### src/rtl/sub_serial_pkg.sv
// rtl/sub_serial_pkg.sv - shared state encoding and default width for the serial subtractor
package sub_serial_pkg;

  localparam int DEF_WIDTH = 8;

  typedef enum logic [1:0] {
    IDLE  = 2'd0,
    SHIFT = 2'd1,
    DONE  = 2'd2
  } state_t;

endpackage

### src/rtl/fsub1.sv
// rtl/fsub1.sv - combinational 1-bit full subtractor (a - b - bin)
module fsub1 (
  input  logic a,
  input  logic b,
  input  logic bin,
  output logic d,
  output logic bout
);

  assign d    = a ^ b ^ bin;
  assign bout = (~a & b) | (~(a ^ b) & bin);

endmodule

### src/rtl/sub8_serial.sv
// rtl/sub8_serial.sv - bit-serial unsigned subtractor, LSB first, start/busy/done handshake
module sub8_serial
  import sub_serial_pkg::*;
#(
  parameter int WIDTH = DEF_WIDTH,
  parameter int CNT_W = $clog2(WIDTH)
) (
  input  logic             clock,
  input  logic             reset,
  input  logic             start,
  input  logic [WIDTH-1:0] in0,
  input  logic [WIDTH-1:0] in1,
  output logic             busy,
  output logic             done,
  output logic [WIDTH-1:0] out,
  output logic             borrow
);

  state_t           state_q, state_d;
  logic [WIDTH-1:0] a_sr_q, a_sr_d;
  logic [WIDTH-1:0] b_sr_q, b_sr_d;
  logic [WIDTH-2:0] r_sr_q, r_sr_d;
  logic             br_q, br_d;
  logic [CNT_W-1:0] cnt_q, cnt_d;
  logic [WIDTH-1:0] out_q, out_d;
  logic             borrow_q, borrow_d;
  logic             busy_q, busy_d;
  logic             done_q, done_d;

  logic             d_w;
  logic             bout_w;
  logic [WIDTH-1:0] res_w;
  logic             last_w;

  fsub1 u_fsub1 (
    .a    (a_sr_q[0]),
    .b    (b_sr_q[0]),
    .bin  (br_q),
    .d    (d_w),
    .bout (bout_w)
  );

  // Partial result holds the WIDTH-1 bits already produced; the new bit enters at the MSB.
  assign res_w  = {d_w, r_sr_q};
  assign last_w = (cnt_q == CNT_W'(WIDTH - 1));

  always_comb begin
    state_d  = state_q;
    a_sr_d   = a_sr_q;
    b_sr_d   = b_sr_q;
    r_sr_d   = r_sr_q;
    br_d     = br_q;
    cnt_d    = cnt_q;
    out_d    = out_q;
    borrow_d = borrow_q;
    busy_d   = busy_q;
    done_d   = 1'b0;

    case (state_q)
      IDLE, DONE: begin
        busy_d = 1'b0;
        if (start) begin
          a_sr_d  = in0;
          b_sr_d  = in1;
          r_sr_d  = '0;
          br_d    = 1'b0;
          cnt_d   = '0;
          busy_d  = 1'b1;
          state_d = SHIFT;
        end else begin
          state_d = IDLE;
        end
      end

      SHIFT: begin
        a_sr_d = a_sr_q >> 1;
        b_sr_d = b_sr_q >> 1;
        r_sr_d = res_w[WIDTH-1:1];
        br_d   = bout_w;
        cnt_d  = cnt_q + CNT_W'(1);
        // out only moves on the final bit so it stays stable through the whole operation.
        if (last_w) begin
          out_d    = res_w;
          borrow_d = bout_w;
          busy_d   = 1'b0;
          done_d   = 1'b1;
          state_d  = DONE;
        end
      end

      default: begin
        busy_d  = 1'b0;
        state_d = IDLE;
      end
    endcase
  end

  always_ff @(posedge clock or posedge reset) begin
    if (reset) begin
      state_q  <= IDLE;
      a_sr_q   <= '0;
      b_sr_q   <= '0;
      r_sr_q   <= '0;
      br_q     <= 1'b0;
      cnt_q    <= '0;
      out_q    <= '0;
      borrow_q <= 1'b0;
      busy_q   <= 1'b0;
      done_q   <= 1'b0;
    end else begin
      state_q  <= state_d;
      a_sr_q   <= a_sr_d;
      b_sr_q   <= b_sr_d;
      r_sr_q   <= r_sr_d;
      br_q     <= br_d;
      cnt_q    <= cnt_d;
      out_q    <= out_d;
      borrow_q <= borrow_d;
      busy_q   <= busy_d;
      done_q   <= done_d;
    end
  end

  assign busy   = busy_q;
  assign done   = done_q;
  assign out    = out_q;
  assign borrow = borrow_q;

endmodule

### config.mk
export PLATFORM = ihp-sg13g2
export DESIGN_NAME = sub8_serial
export DESIGN_NICKNAME = d
export VERILOG_FILES = /design/src/rtl/sub_serial_pkg.sv /design/src/rtl/fsub1.sv /design/src/rtl/sub8_serial.sv
export SDC_FILE = /design/constraint.sdc
export NUM_CORES = 1
export LEC_CHECK = 0
export ABC_AREA = 1
export ABC_CLOCK_PERIOD_IN_PS = 1240
export BUFFER_PORTS_ARGS = -buffer_cell sg13g2_buf_4
export CAP_MARGIN = 20
export CORE_MARGIN = 20
export CORE_UTILIZATION = 25
export CTS_BUF_LIST = sg13g2_buf_8
export DETAILED_ROUTE_END_ITERATION = 10
export PLACE_DENSITY = 0.5
export SETUP_SLACK_MARGIN = 0.4
export SLEW_MARGIN = 20
export SYNTH_ARGS = -nofsm -noshare
export SYNTH_HDL_FRONTEND = slang
export SYNTH_SLANG_ARGS = --single-unit
### constraint.sdc
create_clock -name clock -period 1.24 [get_ports clock]
set_input_delay 0.124 -clock clock [delete_from_list [all_inputs] [get_ports clock]]
set_output_delay 0.124 -clock clock [all_outputs]
set_load 0.005 [all_outputs]
# Word-level counts from Yosys, hierarchy flattened
# Cells that the tools add are included.
totals:
  register_bits: 40
  rom_bits: 0
  input_bits: 19
  ramBits: 0
  n_memories: 0
  elab_cells: 46
  latchBits: 0
  out_inout_bits: 11
classes:
  n_eq_ne: 5
  magnitude_cmp: 0
  muxes: 18
  n_reduce_logical: 5
  n_bitwise: 7
  mul: 0
  div: 0
  shifts: 0
  add_sub_neg: 1
ops:
  columns: ["operator", "count"]
  rows:
  - ["8-bit one-hot mux with 2 select lines", 2]
  - ["8-bit two-way mux", 2]
  - ["7-bit one-hot mux with 2 select lines", 1]
  - ["7-bit two-way mux", 1]
  - ["1-bit two-way mux", 6]
  - ["3-bit one-hot mux with 2 select lines", 1]
  - ["2-bit inequality test, second input constant", 2]
  - ["1-bit one-hot mux with 2 select lines", 2]
  - ["2-bit one-hot mux with 2 select lines", 1]
  - ["2-bit AND reduction", 2]
  - ["3-bit by 1-bit adder with 3-bit output, second input constant", 1]
  - ["3-bit == test, second input constant", 1]
  - ["3-bit two-way mux", 1]
  - ["1-bit bitwise AND", 2]
  - ["2-bit by 1-bit == test with 1-bit output, second input constant", 1]
  - ["2-bit == test, second input constant", 1]
  - ["2-bit logical NOT", 1]
  - ["2-bit two-way mux", 1]
  - ["1-bit inverter", 2]
  - ["2-bit nonzero test", 1]
  - ["2-bit OR reduction", 1]
  - ["1-bit bitwise XOR", 2]
  - ["1-bit bitwise OR", 1]

# Depth between registers and ports, before layout
# Gate-level depths: netlist of the first run.
logic_depth:
  depth_word: 5
  ltp_mapped: 7
  depth_no_buf: 6

# Cells and area by module
# From an unflattened synthesis of the first run, not the netlist that was laid out.
unflattened:
  cells_unflattened: 227
  area_unflattened_um2: 3383.9
by_module_without_submodules:
  columns: ["mod", "seq_area_each_um2", "cells_each", "instances", "area_each_um2"]
  rows:
  - ["sub8_serial", 1910.6, 216, 1, 3295.0]
  - ["fsub1", 0.0, 11, 1, 88.9]

# Least setup slack after synthesis of the first run
# OpenSTA, ideal clock, no wires.
synth_timing:
  path_type: "register to register"
  startpoint: "reg, netlist name busy"
  endpoint: "reg out_q[0], in the netlist out[0]"
  setup_ns: 0.127
  required_time_ns: 1.113
  period_less_slack_ns: 0.825
  arrival_time_ns: 0.698
  slack_ns: 0.415
  path_stages_with_launch: 7
  path_buffers: 2
  path_cell_list: "dfrbpq_1 inv_1 nor2_2 nand3_1 buf_4 buf_4 o21ai_1"
synth_rtl:
  columns: ["item", "line_no", "rtl"]
  rows:
  - ["to (signal assigned)", "sub8_serial.sv:117", "out_q <= out_d;"]
  - ["to (decl)", "sub8_serial.sv:25", "logic [WIDTH-1:0] out_q, out_d;"]

==> results of run 1 <==
==> kinds of logic (layout without fill, tap and decap cells) <==
family / Yosys count / after routing / share of synthesized area [%]
AND/OR/NAND/NOR: 89 / 89 / 22.38
buffers and inverters: 40 / 103 / 8.612
AO/OA/AOI/OAI: 33 / 33 / 9.348
flip-flops: 39 / 39 / 59.66
==> critical path: cells and delay by family, from the launching register on <==
family                 cells  cell delay [ns]
buffers and inverters      3             0.26
and+or+nand+nor            3             0.23
DFF                        1             0.19
AOI/OAI and AO/OA          1             0.05
==> final cells by class <==
class	instances	area share [%]
Timing Repair Buffer	62	19.27
Clock buffer	9	5.114
Multi-Input combinational cell	122	25.04
Clock inverter	1	0.1311
Sequential cell	39	46.11
Inverter	31	4.327
==> what timing repair did <==
action                     CTS  global route
pin swaps                    6             5
hold buffers                 0             0
setup buffers                8             4
resized for setup           24             8
gates cloned                 0             0
setup endpoints to repair   36            37
==> sequential cells by signal (all words and copies together), names as in the netlist <==
register  flops
state_q       1
busy          1
r_sr_q        7
done          1
a_sr_q        8
out           8
br_q          1
cnt_q         3
borrow        1
b_sr_q        8
==> where the power goes <==
part	total [W]	internal [W]	switching, W
combinational	0.00170	0.000843	0.000859
clock	0.000852	0.000534	0.000317
sequential	0.00266	0.00250	0.000152
total	0.00521	0.00388	0.00133
==> per-layer routing <==
layer | vias to the layer above | part of all wire (%) | GRT usage (%)
Metal3 | 4 | 47 | 5.733
Metal1 | 790 | - | -
Metal5 | - | 0 | 0
Metal2 | 587 | 53 | 8.363
Metal4 | 0 | 0.56 | 0
==> path summary, 6_finish.rpt <==
| check | cells after the start | to | startpoint |
|---|---|---|---|
| setup reg to reg | 7 | b_sr_q[0]$_DFFE_PP0P_ | busy$_DFFE_PP0P_ |
| hold / removal | 3 | b_sr_q[7]$_DFFE_PP0P_ | in1[7] |
| max in group asynchronous | 4 | a_sr_q[6]$_DFFE_PP0P_ | reset |
| min in group asynchronous | 2 | out[5]$_DFFE_PP0P_ | reset |
| setup / recovery | 7 | b_sr_q[0]$_DFFE_PP0P_ | busy$_DFFE_PP0P_ |
| hold reg to reg | 2 | r_sr_q[1]$_DFFE_PP0P_ | r_sr_q[2]$_DFFE_PP0P_ |
==> per-stage QoR <==
step | std cells | utilization, % | power, W | worst slack [ns] | hold WS (ns)
after floorplan | 201 | - | 0.003608 | 0.4155 | 0.2343
after global placement | 242 | 29.88 | 0.004082 | 0.2083 | 0.2736
after detailed placement | 242 | 29.88 | 0.004102 | 0.1996 | 0.2779
after CTS | 260 | 33.13 | 0.005213 | 0.3961 | 0.1251
after global routing | 264 | 33.57 | 0.005534 | 0.3165 | 0.1391
final | 264 | 33.57 | 0.005210 | 0.3870 | 0.1363
==> cells in the final DEF, fill, tap and decap left out <==
cell and n:
dfrbpq_1 37, buf_1 16, dfrbpq_2 2, nand2_1 44, nor2_1 2, inv_2 3
nand2b_1 18, nand2_2 5, nand2b_2 1, nor2_2 1, nand3_1 18, buf_8 15
buf_4 33, a21oi_1 3, buf_2 7, inv_1 28, o21ai_1 30, inv_4 1
==> impl_results.md, run 1 <==
- Metal4 Wirelength: a little over 30 um
- Sequential-to-total area share from yosys stat: between 50% and 60%
- Placer Congestion: between 0.4 and 0.5
- Critical Path Fanout Max: 8
- Max-fanout violation count: 0
- Initial drt markers: 56
- Syn_nets: 220
- FF+latch count, synth: 39
- Worst Skew: roughly 0.0033 ns
- # diodes: 0
- Area contributors post-synth: dfrbpq_1 60%, nand2_1 11%, o21ai_1 8.5%, nand2b_1 5.4%, inv_1 5.3%
- CTS root buf: buf_8
- Fraction of layout cells with a size suffix above 1: 25.76%
- Die Wd: roughly 150 um
- Post-synthesis cell area: 3202 um2
- Max cap viols: 0
- Fillers: between 800 and 900
- Routed vias: 1381
- Final Hold Fails: 0
- Layout area overhead: 29.63%
- Final setup violation count: 0
- Pwr Density: about 1300 nW/um2
- Largest net degree at the start of global routing: 9
- Warnings from Yosys: 1
- Metal2 Wirelength: around 3 mm
- CP Launch Type: flop
- TritonRoute pass-1 iters: 4
- Multi-input logic area: 1040 um2
- Cell Rows: 29
- Fin nets: between 200 and 300
- Peak VDD IR: ~12 mV
- Leak: between 500 and 600 nW
- Vias in the first global route: 1525
- Core area: approximately 12000 um2
- Setup TNS: 0 ns
- Initial antenna violation count: 0
- Grt ovf: 0
- Most area-hungry cell type in the Yosys netlist: dfrbpq_1
- CTS tree: done
- Detailed-route vias per instance: 5.231
- Metal3 routed WL: ~2.6 mm
- CTS max path bufs: 2
- DIE HEIGHT: between 150 and 200 um
- H-Tree Depth: 3
- Port Buf Inserts: 29
- Outcome: completed
- Final HPWL DP: ~4.1 mm
- Hold WC Path Type: in2reg
- Critical setup path kind: reg2reg
- Crit path largest cell delay: approximately 0.19 ns
- Reg area: between 1500 and 2000 um2
- Post-synthesis cell type count: 13
- Die footprint: 23460 um2
- Crit share post-route: 68.79%
- Synth Flop Type: dfrbpq_1
- R2r setup slk: around 0.39 ns
- Commonest cells post-synth: 49 x nand2_1, 39 x dfrbpq_1, 31 x inv_1
- Avg Synthesized Cell Area: about 16 um2
- N_taps: 0
- CP arrival: just under 0.9 ns
- Max_slew headroom: between 90% and 100%
- Residual DRC count: 0
- Tmin final: 0.8530 ns
- Top-count cell post-synth: nand2_1
- Clk sinks: 39
- First-pass GRT wire length: about 9 mm
- Worst-path clk slew: ~0.030 ns
- Worst path required time: 1.28 ns
- Placed cell area: around 3700 um2
- Pins over their slew limit: 0
- Wire per inst: approximately 21 um
- Number of buffers created by CTS: 9
- WL final: ~5.6 mm
- Share of the synthesized area in the top cell type: around 60%
- Initial Util: approximately a quarter
- Top Ports: 30
- Post-route cell area: about 4200 um2
- RSZ-0062 raised after global routing: yes
- Clock Latency Late Sink: around 0.17 ns
- Crit-path slowest cell: dfrbpq_2
- GRT Total Usage: under 10%
- Maximum clock rate: about 1200 MHz
- Tightest Pin Transition: roughly 0.25 ns
- Setup crit end kind: flop
- Mapped Cells: roughly 200
- Crit path cell chain: buf_1 -> nand2b_2 -> nand2_2 -> buf_8 -> buf_2 -> nand3_1 -> o21ai_1
- Post-route ant nets: 0
Note: power is estimated with default switching activity, not from simulation.
==> run 2, diff against run 1 <==
--- a/config.mk
+++ b/config.mk
@@ -6,7 +6,7 @@
 export NUM_CORES = 1
 export LEC_CHECK = 0
 export ABC_AREA = 1
-export ABC_CLOCK_PERIOD_IN_PS = 1240
+export ABC_CLOCK_PERIOD_IN_PS = 800
 export BUFFER_PORTS_ARGS = -buffer_cell sg13g2_buf_4
 export CAP_MARGIN = 20
 export CORE_MARGIN = 20
==> constraint.sdc (replaced) <==
create_clock -name clock -period 0.8 [get_ports clock]
set_input_delay 0.08 -clock clock [delete_from_list [all_inputs] [get_ports clock]]
set_output_delay 0.08 -clock clock [all_outputs]
set_load 0.005 [all_outputs]
==> impl_results.md, run 2 (synthesis results as in run 1) <==
- Wire per inst: between 20 and 25 um
- Grt ovf: 0
- Design Power: around 0.01 W
- Critical Path Fanout Max: 6
- Die Wd: ~150 um
- N_taps: 0
- WL final: 6.131 mm
- Cell Rows: 29
- Largest net degree at the start of global routing: 9
- Commonest cells after routing, fill and taps aside: 34 x inv_1, 30 x o21ai_1, 30 x buf_8
- RSZ-0062 raised after global routing: yes
- Max-fanout violation count: 0
- Placer Congestion: ~0.48
- Initial antenna violation count: 0
- Layout area overhead: 53.65%
- Peak VDD IR: approximately 29 mV
- Worst path required time: roughly 0.83 ns
- H-Tree Depth: 3
- Fin worst setup slack: -0.05273 ns
- Tightest Pin Transition: ~0.16 ns
- CTS tree: done
- Port Buf Inserts: 29
- Clk sinks: 39
- Final Util: around 40%
- Post-route ant nets: 0
- Clock Latency Late Sink: 0.17 ns
- Outcome: finished with violations
- TritonRoute pass-1 iters: 4
- Worst-path clk slew: ~0.03 ns
- Setup crit end kind: flop
- Worst Skew: ~0.0028 ns
- Pwr Density: around 2000 nW/um2
- Detailed-route vias per instance: 5.185
- Fraction of layout cells with a size suffix above 1: between 30% and 40%
- CTS root buf: buf_8
- Worst hold slack: between 0.09 and 0.1 ns
- Tmin final: ~0.85 ns
- Post-Place Setup Slack: -0.06982 ns
- Max cap viols: 0
- Max_slew headroom: between 90% and 100%
- GRT Total Usage: roughly 3.7%
- Top Ports: 30
- Vias in the first global route: between 1500 and 2000
- Maximum clock rate: roughly 1200 MHz
- Crit share post-route: 106.6%
- Number of buffers created by CTS: 9
- Residual DRC count: 0
- Final setup violation count: 18
- Failing checks: negative setup slack
- Initial Util: roughly a quarter
- Final Hold Fails: 0
- Die footprint: between 20000 and 25000 um2
- Critical setup path kind: reg2reg
- CP arrival: around 0.89 ns
- Initial drt markers: about 50
- CP Launch Type: flop
- Leak: approximately 510 nW
- DIE HEIGHT: 153.2 um
- CTS max path bufs: 2
- Routed vias: approximately 1500
- Core area: roughly 12000 um2
- Hold WC Path Type: in2reg
- Pins over their slew limit: 0
- # diodes: 0
- First-pass GRT wire length: 9.684 mm
- Final HPWL DP: around 4.4 mm
- Fin nets: 300
- Most common cell after layout, fill and taps aside: inv_1
## run 2: metrics by stage
step,area [um2],std cells,setup TNS [ns]
global placement,3930,256,-0.6584
global route,4921,286,-2.376
finish,4921,286,-0.3238
CTS,4518,279,-0.1738
floorplan,3342,201,0
detailed placement,3930,256,-0.5384
## run 2: final cells by class
type / count / area, um2
sequential: 39 / 1931
inverter: 31 / 201.4
multi-input combinational: 122 / 1121
clock buffer: 9 / 212.3
clock inverter: 7 / 38.10
timing repair buffer: 78 / 1417
fill: 789 / 7444
## run 2: worst max-delay path, cell delays in order (launching register included)
cell and delay [ns]:
dfrbpq_2 0.20, inv_4 0.03, nor2_2 0.06, nand3_1 0.12, buf_4 0.13, buf_8 0.08
o21ai_1 0.10
## run 2: power by group
part	total (W)	internal (W)	switching [W]
combinational	0.00439	0.00265	0.00174
clock	0.00138	0.000851	0.000528
sequential	0.00420	0.00391	0.000287
## run 2: path summary, 6_finish.rpt
path | from | to | slack [ns] | cells after the start
max | busy$_DFFE_PP0P_ | out[3]$_DFFE_PP0P_ | -0.05 | 6
min | in0[7] | a_sr_q[7]$_DFFE_PP0P_ | 0.09 | 3
max reg2reg | busy$_DFFE_PP0P_ | out[3]$_DFFE_PP0P_ | -0.05 | 6
min reg2reg | r_sr_q[1]$_DFFE_PP0P_ | r_sr_q[0]$_DFFE_PP0P_ | 0.29 | 2
max in group asynchronous | reset | a_sr_q[7]$_DFFE_PP0P_ | 0.46 | 3
min in group asynchronous | reset | b_sr_q[6]$_DFFE_PP0P_ | 0.12 | 2
## run 2: what timing repair did
action / 4_1_cts / 5_1_grt
pin swaps: 7 / 19
resized for setup: 37 / 47
setup endpoints to repair: 50 / 57
hold buffers: 0 / 0
cloned: 0 / 0
setup buffers: 7 / 7
## run 2: metal layers
layer / vias up / track usage (%) / routed length (um)
Metal1: 827 / - / -
Metal4: 0 / 0 / 18
Metal3: 9 / 6.311 / 2758
Metal5: - / 0 / 0
Metal2: 647 / 8.733 / 3354
